[config.mk]
export PLATFORM = ihp-sg13g2
export DESIGN_NAME = control_sequencer
export DESIGN_NICKNAME = d
export VERILOG_FILES = /design/src/rtl/control_sequencer_pkg.sv /design/src/rtl/control_sequencer_op_decode.sv /design/src/rtl/control_sequencer.sv
export SDC_FILE = /design/constraint.sdc
export NUM_CORES = 1
export LEC_CHECK = 0
export ABC_CLOCK_PERIOD_IN_PS = 1200
export BUFFER_PORTS_ARGS = -buffer_cell sg13g2_buf_2
export CAP_MARGIN = 20
export CORE_AREA = 20 20 83 86
export CTS_CLUSTER_SIZE = 8
export DETAILED_ROUTE_END_ITERATION = 8
export DIE_AREA = 0 0 103 106
export HOLD_SLACK_MARGIN = 0.1
export PLACE_DENSITY = 0.74
export SYNTH_ARGS = -nofsm -noshare
export SYNTH_HDL_FRONTEND = slang
export SYNTH_HIERARCHICAL = 1
export SYNTH_SLANG_ARGS = --single-unit
[constraint.sdc]
create_clock -name Clock -period 1.2 [get_ports Clock]
set_input_delay 0.06 -clock Clock [delete_from_list [all_inputs] [get_ports Clock]]
set_output_delay 0.06 -clock Clock [all_outputs]
set_load 0.02 [all_outputs]
[src/rtl/control_sequencer_pkg.sv]
// control_sequencer_pkg
//   Shared constants for the hardwired control sequencer: opcodes, FSM state
//   encoding, decode classes, FunSel codes for RF/ARF/IR, ALU function codes,
//   and the RF/ARF select encodings used on the datapath control bus.
package control_sequencer_pkg;

    typedef enum logic [2:0] {
        ST_F0,
        ST_F1,
        ST_F2,
        ST_E0,
        ST_E1,
        ST_E2,
        ST_HALT
    } state_t;

    typedef enum logic [3:0] {
        CLS_LDI,
        CLS_LD,
        CLS_ST,
        CLS_ALU,
        CLS_INC,
        CLS_DEC,
        CLS_BRA,
        CLS_BEQ,
        CLS_HLT
    } op_class_t;

    // Index of the final execute step of an instruction.
    typedef enum logic [1:0] {
        STEP_E0,
        STEP_E1,
        STEP_E2
    } exec_step_t;

    // Opcodes (IR[15:12])
    localparam logic [3:0] OP_LDI = 4'h0;
    localparam logic [3:0] OP_LD  = 4'h1;
    localparam logic [3:0] OP_ST  = 4'h2;
    localparam logic [3:0] OP_ADD = 4'h3;
    localparam logic [3:0] OP_SUB = 4'h4;
    localparam logic [3:0] OP_AND = 4'h5;
    localparam logic [3:0] OP_OR  = 4'h6;
    localparam logic [3:0] OP_XOR = 4'h7;
    localparam logic [3:0] OP_NOT = 4'h8;
    localparam logic [3:0] OP_LSL = 4'h9;
    localparam logic [3:0] OP_LSR = 4'hA;
    localparam logic [3:0] OP_INC = 4'hB;
    localparam logic [3:0] OP_DEC = 4'hC;
    localparam logic [3:0] OP_BRA = 4'hD;
    localparam logic [3:0] OP_BEQ = 4'hE;
    localparam logic [3:0] OP_HLT = 4'hF;

    // FunSel codes
    localparam logic [1:0] FS_CLEAR    = 2'b00;
    localparam logic [1:0] ARF_FS_LOAD = 2'b01;
    localparam logic [1:0] ARF_FS_INC  = 2'b10;
    localparam logic [1:0] RF_FS_LOAD  = 2'b01;
    localparam logic [1:0] RF_FS_DEC   = 2'b10;
    localparam logic [1:0] RF_FS_INC   = 2'b11;
    localparam logic [1:0] IR_FS_LOAD  = 2'b01;

    // ALU function codes
    localparam logic [3:0] ALU_PASS = 4'b0000;
    localparam logic [3:0] ALU_NOT  = 4'b0010;
    localparam logic [3:0] ALU_ADD  = 4'b0100;
    localparam logic [3:0] ALU_SUB  = 4'b0101;
    localparam logic [3:0] ALU_AND  = 4'b0111;
    localparam logic [3:0] ALU_OR   = 4'b1000;
    localparam logic [3:0] ALU_XOR  = 4'b1010;
    localparam logic [3:0] ALU_LSL  = 4'b1011;
    localparam logic [3:0] ALU_LSR  = 4'b1100;

    // ARF register selects and output selects
    localparam logic [3:0] ARF_SEL_PC = 4'b1000;
    localparam logic [3:0] ARF_SEL_AR = 4'b0100;
    localparam logic [1:0] ARF_OUT_AR = 2'b00;
    localparam logic [1:0] ARF_OUT_PC = 2'b11;

    // Mux selects
    localparam logic [1:0] MUXA_ALU = 2'b00;
    localparam logic [1:0] MUXA_MEM = 2'b01;
    localparam logic [1:0] MUXA_IMM = 2'b10;
    localparam logic [1:0] MUXB_IMM = 2'b10;
    localparam logic       MUXC_ALU = 1'b0;

    // R1..R4 map to one-hot 1000..0001.
    function automatic logic [3:0] rf_onehot(input logic [1:0] r);
        return 4'b1000 >> r;
    endfunction

    // RF read port select for R1..R4 is {1, reg}.
    function automatic logic [2:0] rf_rdsel(input logic [1:0] r);
        return {1'b1, r};
    endfunction

endpackage

[src/rtl/control_sequencer_op_decode.sv]
// op_decode
//   Combinational opcode decoder.
//   opcode    : IR[15:12]
//   alu_fun   : ALU FunSel for the ALU class (ALU_PASS otherwise)
//   last_step : final execute step of the instruction
//   op_class  : instruction class driving the execute sequencing
module op_decode
    import control_sequencer_pkg::*;
(
    input  logic [3:0] opcode,
    output logic [3:0] alu_fun,
    output exec_step_t last_step,
    output op_class_t  op_class
);

    always_comb begin
        alu_fun   = ALU_PASS;
        last_step = STEP_E0;
        op_class  = CLS_HLT;
        case (opcode)
            OP_LDI: op_class = CLS_LDI;
            OP_LD:  begin op_class = CLS_LD;  last_step = STEP_E1; end
            OP_ST:  begin op_class = CLS_ST;  last_step = STEP_E2; end
            OP_ADD: begin op_class = CLS_ALU; last_step = STEP_E2; alu_fun = ALU_ADD; end
            OP_SUB: begin op_class = CLS_ALU; last_step = STEP_E2; alu_fun = ALU_SUB; end
            OP_AND: begin op_class = CLS_ALU; last_step = STEP_E2; alu_fun = ALU_AND; end
            OP_OR:  begin op_class = CLS_ALU; last_step = STEP_E2; alu_fun = ALU_OR;  end
            OP_XOR: begin op_class = CLS_ALU; last_step = STEP_E2; alu_fun = ALU_XOR; end
            OP_NOT: begin op_class = CLS_ALU; last_step = STEP_E2; alu_fun = ALU_NOT; end
            OP_LSL: begin op_class = CLS_ALU; last_step = STEP_E2; alu_fun = ALU_LSL; end
            OP_LSR: begin op_class = CLS_ALU; last_step = STEP_E2; alu_fun = ALU_LSR; end
            OP_INC: op_class = CLS_INC;
            OP_DEC: op_class = CLS_DEC;
            OP_BRA: op_class = CLS_BRA;
            OP_BEQ: op_class = CLS_BEQ;
            default: op_class = CLS_HLT;
        endcase
    end

endmodule

[src/rtl/control_sequencer.sv]
// control_sequencer
//   Hardwired control unit for the 8-bit datapath. Fetches a 16-bit
//   instruction into IR over two memory reads (low byte, then high byte),
//   then sequences the execute steps. A private copy of the ALU flags is
//   captured by ALU-class instructions and used by BEQ.
//   Inputs : Clock, Reset (sync, active-low), IR_Out (current IR),
//            ALU_Flags {Z,C,N,O}
//   Outputs: RF / ARF / ALU / IR / memory / mux control fields (combinational
//            from state and IR), Halted (high in HALT)
module control_sequencer
    import control_sequencer_pkg::*;
(
    input  logic        Clock,
    input  logic        Reset,
    input  logic [15:0] IR_Out,
    input  logic [3:0]  ALU_Flags,
    output logic [2:0]  RF_O1Sel,
    output logic [2:0]  RF_O2Sel,
    output logic [1:0]  RF_FunSel,
    output logic [3:0]  RF_RSel,
    output logic [3:0]  RF_TSel,
    output logic [3:0]  ALU_FunSel,
    output logic [1:0]  ARF_OutASel,
    output logic [1:0]  ARF_OutBSel,
    output logic [1:0]  ARF_FunSel,
    output logic [3:0]  ARF_RSel,
    output logic        IR_LH,
    output logic        IR_Enable,
    output logic [1:0]  IR_FunSel,
    output logic        Mem_WR,
    output logic        Mem_CS,
    output logic [1:0]  MuxASel,
    output logic [1:0]  MuxBSel,
    output logic        MuxCSel,
    output logic        Halted
);

    state_t     state;
    logic [3:0] flags_q;
    logic [3:0] alu_fun;
    exec_step_t last_step;
    op_class_t  op_class;
    logic [1:0] rd;
    logic [1:0] rs;

    assign rd = IR_Out[11:10];
    assign rs = IR_Out[9:8];

    // The immediate reaches the datapath through MuxB/MuxA, not through here;
    // C/N/O are captured alongside Z but only Z steers a branch today.
    logic unused_bits;
    assign unused_bits = ^{IR_Out[7:0], flags_q[2:0]};

    op_decode u_op_decode (
        .opcode    (IR_Out[15:12]),
        .alu_fun   (alu_fun),
        .last_step (last_step),
        .op_class  (op_class)
    );

    always_ff @(posedge Clock) begin
        if (!Reset) begin
            state   <= ST_F0;
            flags_q <= 4'b0000;
        end else begin
            case (state)
                ST_F0: state <= ST_F1;
                ST_F1: state <= ST_F2;
                ST_F2: state <= ST_E0;
                ST_E0: begin
                    if (op_class == CLS_HLT)
                        state <= ST_HALT;
                    else if (last_step == STEP_E0)
                        state <= ST_F0;
                    else
                        state <= ST_E1;
                end
                ST_E1: state <= (last_step == STEP_E1) ? ST_F0 : ST_E2;
                ST_E2: begin
                    state <= ST_F0;
                    // ALU result (and its flags) is valid in E2.
                    if (op_class == CLS_ALU)
                        flags_q <= ALU_Flags;
                end
                ST_HALT: state <= ST_HALT;
                default: state <= ST_F0;
            endcase
        end
    end

    always_comb begin
        RF_O1Sel    = 3'b000;
        RF_O2Sel    = 3'b000;
        RF_FunSel   = FS_CLEAR;
        RF_RSel     = 4'b0000;
        RF_TSel     = 4'b0000;
        ALU_FunSel  = ALU_PASS;
        ARF_OutASel = 2'b00;
        ARF_OutBSel = ARF_OUT_PC;
        ARF_FunSel  = FS_CLEAR;
        ARF_RSel    = 4'b0000;
        IR_LH       = 1'b0;
        IR_Enable   = 1'b0;
        IR_FunSel   = FS_CLEAR;
        Mem_WR      = 1'b0;
        Mem_CS      = 1'b1;
        MuxASel     = 2'b00;
        MuxBSel     = 2'b00;
        MuxCSel     = 1'b0;
        Halted      = 1'b0;

        if (!Reset) begin
            // Clear-all: every register enabled with FunSel = clear.
            RF_RSel   = 4'b1111;
            RF_TSel   = 4'b1111;
            ARF_RSel  = 4'b1111;
            IR_Enable = 1'b1;
        end else begin
            case (state)
                ST_F1, ST_F2: begin
                    Mem_CS     = 1'b0;
                    IR_Enable  = 1'b1;
                    IR_FunSel  = IR_FS_LOAD;
                    IR_LH      = (state == ST_F2);
                    ARF_FunSel = ARF_FS_INC;
                    ARF_RSel   = ARF_SEL_PC;
                end
                ST_E0: begin
                    case (op_class)
                        CLS_LDI: begin
                            MuxASel   = MUXA_IMM;
                            RF_FunSel = RF_FS_LOAD;
                            RF_RSel   = rf_onehot(rd);
                        end
                        CLS_LD, CLS_ST: begin
                            MuxBSel     = MUXB_IMM;
                            ARF_FunSel  = ARF_FS_LOAD;
                            ARF_RSel    = ARF_SEL_AR;
                            ARF_OutBSel = ARF_OUT_AR;
                            // ST routes Rd through the ALU next step.
                            if (op_class == CLS_ST)
                                RF_O1Sel = rf_rdsel(rd);
                        end
                        CLS_ALU: begin
                            RF_O1Sel = rf_rdsel(rd);
                            RF_O2Sel = rf_rdsel(rs);
                        end
                        CLS_INC: begin
                            RF_FunSel = RF_FS_INC;
                            RF_RSel   = rf_onehot(rd);
                        end
                        CLS_DEC: begin
                            RF_FunSel = RF_FS_DEC;
                            RF_RSel   = rf_onehot(rd);
                        end
                        CLS_BRA, CLS_BEQ: begin
                            if (op_class == CLS_BRA || flags_q[3]) begin
                                MuxBSel    = MUXB_IMM;
                                ARF_FunSel = ARF_FS_LOAD;
                                ARF_RSel   = ARF_SEL_PC;
                            end
                        end
                        default: ;
                    endcase
                end
                ST_E1: begin
                    case (op_class)
                        CLS_LD: begin
                            Mem_CS    = 1'b0;
                            MuxASel   = MUXA_MEM;
                            RF_FunSel = RF_FS_LOAD;
                            RF_RSel   = rf_onehot(rd);
                        end
                        CLS_ST: begin
                            MuxCSel     = MUXC_ALU;
                            ALU_FunSel  = ALU_PASS;
                            ARF_OutBSel = ARF_OUT_AR;
                        end
                        CLS_ALU: begin
                            ALU_FunSel = alu_fun;
                            MuxCSel    = MUXC_ALU;
                        end
                        default: ;
                    endcase
                end
                ST_E2: begin
                    case (op_class)
                        CLS_ST: begin
                            Mem_CS      = 1'b0;
                            Mem_WR      = 1'b1;
                            ARF_OutBSel = ARF_OUT_AR;
                        end
                        CLS_ALU: begin
                            MuxASel   = MUXA_ALU;
                            RF_FunSel = RF_FS_LOAD;
                            RF_RSel   = rf_onehot(rd);
                        end
                        default: ;
                    endcase
                end
                ST_HALT: Halted = 1'b1;
                default: ;
            endcase
        end
    end

endmodule

==> results.sh, run 1 <==
export IMPL_status="finished clean"
export IMPL_post_place_ws_ns=-0.0004502
export IMPL_syn_inst=144
export IMPL_portBuffers=47
export IMPL_area_delta_synth_final_pct=33.07
export IMPL_grt_pass1_vias=1038
export IMPL_die_area_sq_um=10920
export IMPL_fillers=243
export IMPL_overflow=0
export IMPL_coreArea_sq_um=3774
export IMPL_dp_cells=198
export IMPL_antenna_left=0
export IMPL_clock_path_buffers=2
export IMPL_p_int_uw=336.0
export IMPL_finalCritPeriodShare=0.9402
export IMPL_hp_class="primary input to flop"
export IMPL_die_h_um=106
export IMPL_cp_end_kind="output pin"
export IMPL_yosysSeqAreaShare=0.1236
export IMPL_core_rowCount=16
export IMPL_hold_path_depth=3
export IMPL_htreeDepth=1
export IMPL_grt_pass1_wl_um=6357
export IMPL_setup_ws_ns=0.07170
export IMPL_syn_area_sq_um=1586
export IMPL_cts_tree="built"
export IMPL_cp_required_ns=1.14
export IMPL_drc=0
export IMPL_fin_nets=231
export IMPL_period_needed_ns=1.128
export IMPL_max_freq_ghz=0.8863
export IMPL_worst_slew_pin_slew_ns=0.1717
export IMPL_path_clk_slew_ns=0.03
export IMPL_ff_latch_area_sq_um=196.0
export IMPL_power_frac_comb=0.467
export IMPL_crit_type="primary input to output pin"
export IMPL_clk_latency_ns=0.14
export IMPL_netSwitchingFraction=0.3523
export IMPL_drtIter0Drc=92
export IMPL_ir_drop_mv=1.742
export IMPL_fin_setup_tns_ns=0
export IMPL_place_congestion=0.5277
export IMPL_antenna_found_initial=0
export IMPL_finClkSkew_ns=0.0001188
export IMPL_cts_buffers=3
export IMPL_start_util=0.4202
export IMPL_maxSlewHeadroom=0.9315
export IMPL_leakage_uw=0.1122
export IMPL_grt_max_degree=9
export IMPL_ys_types=33
export IMPL_dr_total_vias=1103
export IMPL_taps=0
export IMPL_wl_um=4345
export IMPL_finalSetupViolations=0
export IMPL_ys_warnings_count=4
export IMPL_root_buffer="buf_2"
export IMPL_startpoint_type="primary input"
export IMPL_clock_sinks=4
export IMPL_synth_seq_cells=4
export IMPL_grt_usage=0.05183
export IMPL_hold_buffers=0
export IMPL_dp_final_hpwl_um=3635
export IMPL_power_density_nw_per_um2=245.9
export IMPL_dr_pass1_iters=4
export IMPL_synth_flop_cell="dfrbpq_1"
export IMPL_die_w_um=103
export IMPL_drv_fanout=0
export IMPL_cp_data_arrival_time_ns=1.07
export IMPL_path_max_fanout=5
export IMPL_drv_cap=0
export IMPL_stdcell_count=207
export IMPL_slew_violations=0
export IMPL_via_per_inst=5.329
export IMPL_multi_input_comb_area_sq_um=1132
export IMPL_p_clk_frac=0.163
export IMPL_totalPowerFinal_uw=518.9
export IMPL_ios=64
export IMPL_hold_viol=0
export IMPL_r2r_cells=4
export IMPL_power_switching_uw=182.8
export IMPL_sequentialPowerShare=0.370
export IMPL_drive_above_1_share=0.3768
export IMPL_num_antenna_cells=0
export IMPL_wl_per_cell_um=20.99
export IMPL_syn_avg_cell_area_sq_um=11.01
## critical path: stages
cell and delay [ns]:
buf_2 0.07, or2_1 0.13, buf_2 0.09, mux2_2 0.16
nor2b_2 0.11, o21ai_1 0.13, buf_1 0.10, buf_1 0.06
o21ai_1 0.05, buf_2 0.11
## timing repair
action | 4_1_cts | 5_1_grt
pin swaps | 0 | 9
resized for setup | 1 | 18
setup buffers | 0 | 6
setup endpoints to repair | 1 | 22
## cells in the final DEF, fill, tap and decap left out, types with 2 or more instances in the layout
| cell type | synthesis | routed |
|---|---|---|
| buf_2 | 3 | 57 |
| nor2b_2 | 1 | 4 |
| nand2_1 | 8 | 6 |
| buf_1 | 14 | 19 |
| nand2_2 | 0 | 2 |
| nor2_2 | 3 | 3 |
| tiehi | 1 | 4 |
| nor3_1 | 5 | 5 |
| a21o_1 | 2 | 2 |
| and4_1 | 3 | 3 |
| buf_4 | 1 | 2 |
| a22oi_1 | 3 | 3 |
| and2_1 | 12 | 11 |
| nand2b_1 | 11 | 11 |
| tielo | 1 | 5 |
| or2_1 | 4 | 4 |
| xnor2_1 | 3 | 3 |
| nand4_1 | 3 | 3 |
| a21oi_2 | 1 | 4 |
| o21ai_1 | 15 | 15 |
| nand3b_1 | 2 | 2 |
| nor2_1 | 11 | 11 |
| inv_1 | 6 | 6 |
| nor3_2 | 2 | 2 |
| nand3_1 | 2 | 2 |
| a21oi_1 | 9 | 6 |
| dfrbpq_1 | 4 | 4 |
## metrics by stage
step / cell area, sq um / hold WS (ns) / utilization
2_1_floorplan: 1642 / 0.1929 / -
3_3_place_gp: 1970 / 0.3299 / 0.5221
3_5_place_dp: 1970 / 0.3310 / 0.5221
4_1_cts: 1999 / 0.1992 / 0.5298
5_1_grt: 2110 / 0.2076 / 0.5591
6_report: 2110 / 0.2007 / 0.5591
## registers in the layout (all words and copies together), names as in the netlist
name and cells:
state 3, flags_q 1
## Yosys cell counts, types with 2 or more instances
cell type	number	share of area
a21o_1	2	0.016
a21oi_1	9	0.051
a22oi_1	3	0.021
and2_1	12	0.069
and4_1	3	0.027
buf_1	14	0.064
buf_2	3	0.017
buf_8	3	0.045
dfrbpq_1	4	0.12
inv_1	6	0.021
mux2_1	2	0.023
nand2_1	8	0.037
nand2b_1	11	0.063
nand3_1	2	0.011
nand3b_1	2	0.016
nand4_1	3	0.021
nor2_1	11	0.050
nor2_2	3	0.021
nor2b_1	4	0.023
nor3_1	5	0.029
nor3_2	2	0.021
nor4_1	2	0.014
o21ai_1	15	0.086
or2_1	4	0.023
xnor2_1	3	0.027
## metal layers
metal | GRT usage | vias to the layer above | routed length (um)
Metal5 | 0 | - | 0
Metal3 | 0.07406 | 22 | 1661
Metal1 | - | 587 | -
Metal2 | 0.1439 | 494 | 2608
Metal4 | 0 | 0 | 76
## cells by family (layout without fill, tap and decap cells)
group | Yosys count | count (layout) | synth area share
and+or+nand+nor | 74 | 74 | 0.4405
AOI/OAI and AO/OA | 30 | 30 | 0.1830
buffers and inverters | 28 | 84 | 0.1842
xor gates and xnor gates | 4 | 4 | 0.03662
DFF | 4 | 4 | 0.1236
other | 2 | 9 | 0.009154
muxes | 2 | 2 | 0.02288
## power by group through the flow
stage | clock [uW] | sequential [uW] | combinational (uW)
floorplan | 0 | 191 | 173
global placement | 0 | 193 | 218
detailed placement | 0 | 193 | 222
CTS | 85.8 | 191 | 224
global route | 97.3 | 192 | 262
finish | 84.8 | 192 | 242
## worst paths after layout
kind | startpoint | endpoint | slack (ns)
hold / removal | Reset | state[0] | 0.20
setup / recovery | IR_Out[15] | ARF_RSel[2] | 0.07
hold reg to reg | flags_q[3] | flags_q[3] | 0.44
setup reg to reg | state[2] | flags_q[3] | 0.28
## layout make-up
cell class | count | area share
multi-input combinational | 110 | 0.5365
timing repair buffer | 75 | 0.3113
sequential | 4 | 0.09286
tie | 9 | 0.03095
inverter | 6 | 0.01548
clock buffer | 3 | 0.01290
Note: power is estimated with default switching activity, not from simulation.
==> run 2, diff against run 1 <==
--- a/config.mk
+++ b/config.mk
@@ -14,6 +14,7 @@
 export DIE_AREA = 0 0 103 106
 export HOLD_SLACK_MARGIN = 0.1
 export PLACE_DENSITY = 0.74
+export SETUP_SLACK_MARGIN = 0.5
 export SYNTH_ARGS = -nofsm -noshare
 export SYNTH_HDL_FRONTEND = slang
 export SYNTH_HIERARCHICAL = 1
==> results.sh, run 2 (synthesized netlist as in run 1, its figures left out) <==
export IMPL_status="finished clean"
export IMPL_dr_pass1_iters=4
export IMPL_r2r_start="state[1]"
export IMPL_via_per_inst=5.855
export IMPL_r2r_cells=7
export IMPL_power_density_nw_per_um2=225.6
export IMPL_worstHoldStart="Reset"
export IMPL_cp_required_ns=1.14
export IMPL_start_util=0.4202
export IMPL_reg_largest_list="state (3), flags_q (1)"
export IMPL_drv_cap=0
export IMPL_final_common_cell="buf_1"
export IMPL_place_congestion=0.5371
export IMPL_portBuffers=47
export IMPL_p_clk_frac=0.149
export IMPL_grt_pass1_wl_um=8467
export IMPL_drv_fanout=0
export IMPL_wl_per_cell_um=25.87
export IMPL_rsz0062_at_grt="true"
export IMPL_core_rowCount=16
export IMPL_clock_path_buffers=2
export IMPL_final_area_sq_um=2945
export IMPL_num_antenna_cells=0
export IMPL_hold_buffers=0
export IMPL_maxSlewHeadroom=0.9238
export IMPL_p_int_uw=429.8
export IMPL_final_util=0.7803
export IMPL_finalCritPeriodShare=0.9492
export IMPL_finalSetupViolations=0
export IMPL_startpoint_type="primary input"
export IMPL_area_delta_synth_final_pct=85.70
export IMPL_hold_viol=0
export IMPL_cp_end_kind="output pin"
export IMPL_regToRegSetupSlack_ns=0.14
export IMPL_drtIter0Drc=111
export IMPL_dr_total_vias=1458
export IMPL_fillers=151
export IMPL_antenna_found_initial=0
export IMPL_max_freq_ghz=0.8779
export IMPL_cts_buffers=3
export IMPL_clk_latency_ns=0.14
export IMPL_root_buffer="buf_2"
export IMPL_cp_data_arrival_time_ns=1.08
export IMPL_sequentialPowerShare=0.295
export IMPL_finClkSkew_ns=0.002767
export IMPL_antenna_left=0
export IMPL_clock_sinks=4
export IMPL_coreArea_sq_um=3774
export IMPL_power_switching_uw=234.5
export IMPL_path_clk_slew_ns=0.03
export IMPL_hold_path_depth=2
export IMPL_ir_drop_mv=1.342
export IMPL_hp_class="primary input to flop"
export IMPL_crit_type="primary input to output pin"
export IMPL_power_frac_comb=0.556
export IMPL_leakage_uw=0.08881
export IMPL_die_w_um=103
export IMPL_die_area_sq_um=10920
export IMPL_grt_usage=0.06994
export IMPL_die_h_um=106
export IMPL_wl_um=6441
export IMPL_worst_slew_pin_slew_ns=0.1911
export IMPL_ios=64
export IMPL_r2r_end="flags_q[3]"
export IMPL_largest_register="state"
export IMPL_mostFrequentLayoutCells="buf_1, buf_2, buf_8"
export IMPL_netSwitchingFraction=0.3529
export IMPL_largest_register_ffs=3
export IMPL_fin_nets=272
export IMPL_slew_violations=0
export IMPL_overflow=0
export IMPL_path_max_fanout=7
export IMPL_htreeDepth=1
export IMPL_cts_tree="built"
export IMPL_dp_final_hpwl_um=3718
export IMPL_period_needed_ns=1.139
export IMPL_grt_pass1_vias=1211
export IMPL_grt_max_degree=9
export IMPL_hold_end="flags_q[3]"
export IMPL_drc=0
export IMPL_placed_cell_area_sq_um=1987
export IMPL_taps=0
export IMPL_drive_above_1_share=0.4779
==> run 2: power groups by stage <==
stage	registers (uW)	logic [uW]	clock network, uW
global route	196	393	108
floorplan	192	194	0
global placement	195	218	0
finish	196	369	99.2
CTS	194	309	98.9
detailed placement	195	225	0
==> run 2: worst max-delay path, cell delays in order <==
cell,delay [ns]
buf_16,0.06
or2_1,0.13
a21oi_2,0.08
a21oi_2,0.06
buf_2,0.10
nor2b_2,0.08
o21ai_1,0.11
o21ai_1,0.12
nand3_1,0.14
buf_2,0.14
==> run 2: stage by stage <==
step | power, uW | TNS (ns) | setup WS, ns | hold slack (ns) | instances
floorplan | 386.0 | 0 | 0.05858 | 0.1929 | 151
global placement | 412.7 | 0 | 0.004687 | 0.2517 | 192
detailed placement | 419.4 | -0.01147 | -0.01147 | 0.2579 | 192
CTS | 602.1 | 0 | 0.1175 | 0.1175 | 236
global route | 697.1 | -0.01835 | -0.01835 | 0.1278 | 249
finish | 664.3 | 0 | 0.06095 | 0.1310 | 249
==> run 2: cell type report <==
type / instances / area, sq um / area share
clock buffer: 4 / 34.47 / 0.01171
inverter: 6 / 38.10 / 0.01294
multi-input combinational: 110 / 1216 / 0.4128
sequential: 4 / 201.4 / 0.06839
tie: 9 / 65.32 / 0.02218
timing repair buffer: 116 / 1390 / 0.4720
==> run 2: what timing repair did <==
action,CTS,global route
setup buffers,40,13
gates resized for setup,48,23
setup endpoints to repair,35,41
pin swaps,30,23
==> run 2: worst max path at each step <==
stage,start,end,cells after the start
6_report,IR_Out[14],ARF_OutBSel[1],10
5_1_grt,state[1],ARF_RSel[2],8
4_1_cts,IR_Out[15],ARF_OutBSel[1],10
3_5_place_dp,IR_Out[14],flags_q[3],9
3_3_place_gp,IR_Out[14],flags_q[3],9
2_1_floorplan,IR_Out[14],ARF_OutBSel[1],9
==> run 2: metal layers <==
layer,wire [um],share of wire,track usage,vias up
Metal5,0,0,0,-
Metal1,-,-,-,670
Metal4,597,0.093,0.004138,0
Metal3,2375,0.37,0.09052,104
Metal2,3468,0.54,0.2032,684
==> run 3, diff against run 2 <==
--- a/config.mk
+++ b/config.mk
@@ -8,12 +8,12 @@
 export ABC_CLOCK_PERIOD_IN_PS = 1200
 export BUFFER_PORTS_ARGS = -buffer_cell sg13g2_buf_2
 export CAP_MARGIN = 20
-export CORE_AREA = 20 20 83 86
+export CORE_MARGIN = 20
+export CORE_UTILIZATION = 25
+export CTS_CLUSTER_DIAMETER = 100
 export CTS_CLUSTER_SIZE = 8
 export DETAILED_ROUTE_END_ITERATION = 8
-export DIE_AREA = 0 0 103 106
 export HOLD_SLACK_MARGIN = 0.1
-export PLACE_DENSITY = 0.74
 export SETUP_SLACK_MARGIN = 0.5
 export SYNTH_ARGS = -nofsm -noshare
 export SYNTH_HDL_FRONTEND = slang
==> results.sh, run 3 (synthesized netlist as in run 1, its figures left out) <==
export IMPL_status="finished clean"
export IMPL_slew_violations=0
export IMPL_worst_slew_pin_slew_ns=0.1758
export IMPL_ios=64
export IMPL_grt_max_degree=9
export IMPL_hold_buffers=0
export IMPL_dr_total_vias=1167
export IMPL_cp_required_ns=1.14
export IMPL_cts_tree="built"
export IMPL_max_freq_ghz=0.8899
export IMPL_drtIter0Drc=39
export IMPL_mostFrequentLayoutCells="buf_2, buf_1, buf_8"
export IMPL_dp_final_hpwl_um=3637
export IMPL_fin_nets=263
export IMPL_regToRegSetupSlack_ns=0.22
export IMPL_finalCritPeriodShare=0.9365
export IMPL_r2r_end="flags_q[3]"
export IMPL_crit_type="primary input to output pin"
export IMPL_startpoint_type="primary input"
export IMPL_cp_depth=10
export IMPL_finClkSkew_ns=0.003441
export IMPL_taps=0
export IMPL_htreeDepth=1
export IMPL_die_h_um=119.6
export IMPL_crit_chain="buf_16, buf_1, o21ai_1, mux2_2, nor2b_2, o21ai_1, buf_1, buf_1, o21ai_1, buf_2"
export IMPL_totalPowerFinal_uw=651.7
export IMPL_power_frac_comb=0.489
export IMPL_clk_latency_ns=0.16
export IMPL_path_max_fanout=4
export IMPL_netSwitchingFraction=0.3134
export IMPL_antenna_found_initial=0
export IMPL_reg_largest_list="state (3), flags_q (1)"
export IMPL_drv_cap=0
export IMPL_coreArea_sq_um=5988
export IMPL_clock_path_buffers=2
export IMPL_leakage_uw=0.2219
export IMPL_overflow=0
export IMPL_num_antenna_cells=0
export IMPL_sequentialPowerShare=0.298
export IMPL_r2r_cells=6
export IMPL_wl_per_cell_um=20.70
export IMPL_antenna_left=0
export IMPL_via_per_inst=4.863
export IMPL_fin_setup_tns_ns=0
export IMPL_largest_register_ffs=3
export IMPL_hold_end="flags_q[3]"
export IMPL_hold_path_depth=3
export IMPL_grt_usage=0.04544
export IMPL_ir_drop_mv=2.447
export IMPL_power_switching_uw=204.2
export IMPL_rsz0062_at_grt="true"
export IMPL_worstHoldStart="ALU_Flags[3]"
export IMPL_cp_top_family="buffers and inverters"
export IMPL_die_area_sq_um=14310
export IMPL_cp_slowest_cell="mux2_2"
export IMPL_power_density_nw_per_um2=231.6
export IMPL_final_util=0.4700
export IMPL_p_int_uw=447.2
export IMPL_cp_end_kind="output pin"
export IMPL_area_delta_synth_final_pct=77.46
export IMPL_largest_register="state"
export IMPL_place_congestion=0.5301
export IMPL_drv_fanout=0
export IMPL_grt_pass1_vias=1167
export IMPL_drc=0
export IMPL_p_clk_frac=0.213
export IMPL_cts_buffers=3
export IMPL_hp_class="primary input to flop"
export IMPL_start_util=0.2648
export IMPL_critPathMaxStageDelay_ns=0.16
export IMPL_r2r_start="state[2]"
export IMPL_portBuffers=47
export IMPL_core_rowCount=20
export IMPL_die_w_um=119.6
export IMPL_cp_data_arrival_time_ns=1.06
export IMPL_fillers=386
export IMPL_path_clk_slew_ns=0.03
export IMPL_cp_num_buf_inv=5
export IMPL_wl_um=4967
export IMPL_finalSetupViolations=0
export IMPL_hold_viol=0
export IMPL_final_common_cell="buf_2"
export IMPL_grt_pass1_wl_um=7272
export IMPL_dr_pass1_iters=4
export IMPL_drive_above_1_share=0.4708
export IMPL_maxSlewHeadroom=0.9299
export IMPL_root_buffer="buf_4"
export IMPL_clock_sinks=4
export IMPL_period_needed_ns=1.124
## run 3: layout make-up
type / instances / area (sq um) / area share
Tie cell: 9 / 65.32 / 0.02321
Multi-Input combinational cell: 110 / 1214 / 0.4313
Clock buffer: 4 / 50.80 / 0.01805
Sequential cell: 4 / 201.4 / 0.07157
Inverter: 6 / 34.47 / 0.01225
Timing Repair Buffer: 107 / 1248 / 0.4436
## run 3: power by group through the flow
stage          Clock, uW  Combinational (uW)  Sequential [uW]
2_1_floorplan          0                 194              192
3_3_place_gp           0                 231              194
3_5_place_dp           0                 232              194
4_1_cts              147                 289              194
5_1_grt              154                 345              195
6_report             139                 318              194
## run 3: worst reg2reg max path: cells and delay by family, from the launching register on
| kind | cells | stage delay [ns] |
|---|---|---|
| buffers and inverters | 2 | 0.15 |
| and+or+nand+nor | 3 | 0.35 |
| DFF | 1 | 0.21 |
| muxes | 1 | 0.16 |
## run 3: worst max path at each step
stage	from	end
finish	IR_Out[15]	ARF_RSel[2]
CTS	IR_Out[15]	ARF_OutBSel[1]
global placement	IR_Out[12]	Mem_CS
detailed placement	IR_Out[14]	RF_O1Sel[0]
floorplan	IR_Out[14]	ARF_OutBSel[1]
global route	IR_Out[15]	ARF_OutBSel[1]
## run 3: what timing repair did
item | CTS | global route
gates resized for setup | 42 | 11
pin swaps | 28 | 16
setup buffers | 26 | 13
endpoints found under the setup margin | 41 | 41
## run 3: routing by layer
metal   track usage  vias up  wire [um]
Metal4            0        0         28
Metal2       0.1117      506       2658
Metal5            0        -          0
Metal3      0.07465        8       2280
Metal1            -      653          -
## run 3: stage by stage
step / std cells / setup slack, ns / hold WS (ns) / instance area (sq um)
6_report: 240 / 0.07622 / 0.1683 / 2814
2_1_floorplan: 151 / 0.05858 / 0.1929 / 1782
4_1_cts: 227 / 0.1205 / 0.1624 / 2636
3_5_place_dp: 197 / -0.002124 / 0.3292 / 2045
5_1_grt: 240 / -0.007010 / 0.1657 / 2814
3_3_place_gp: 197 / 0.02699 / 0.3298 / 2045
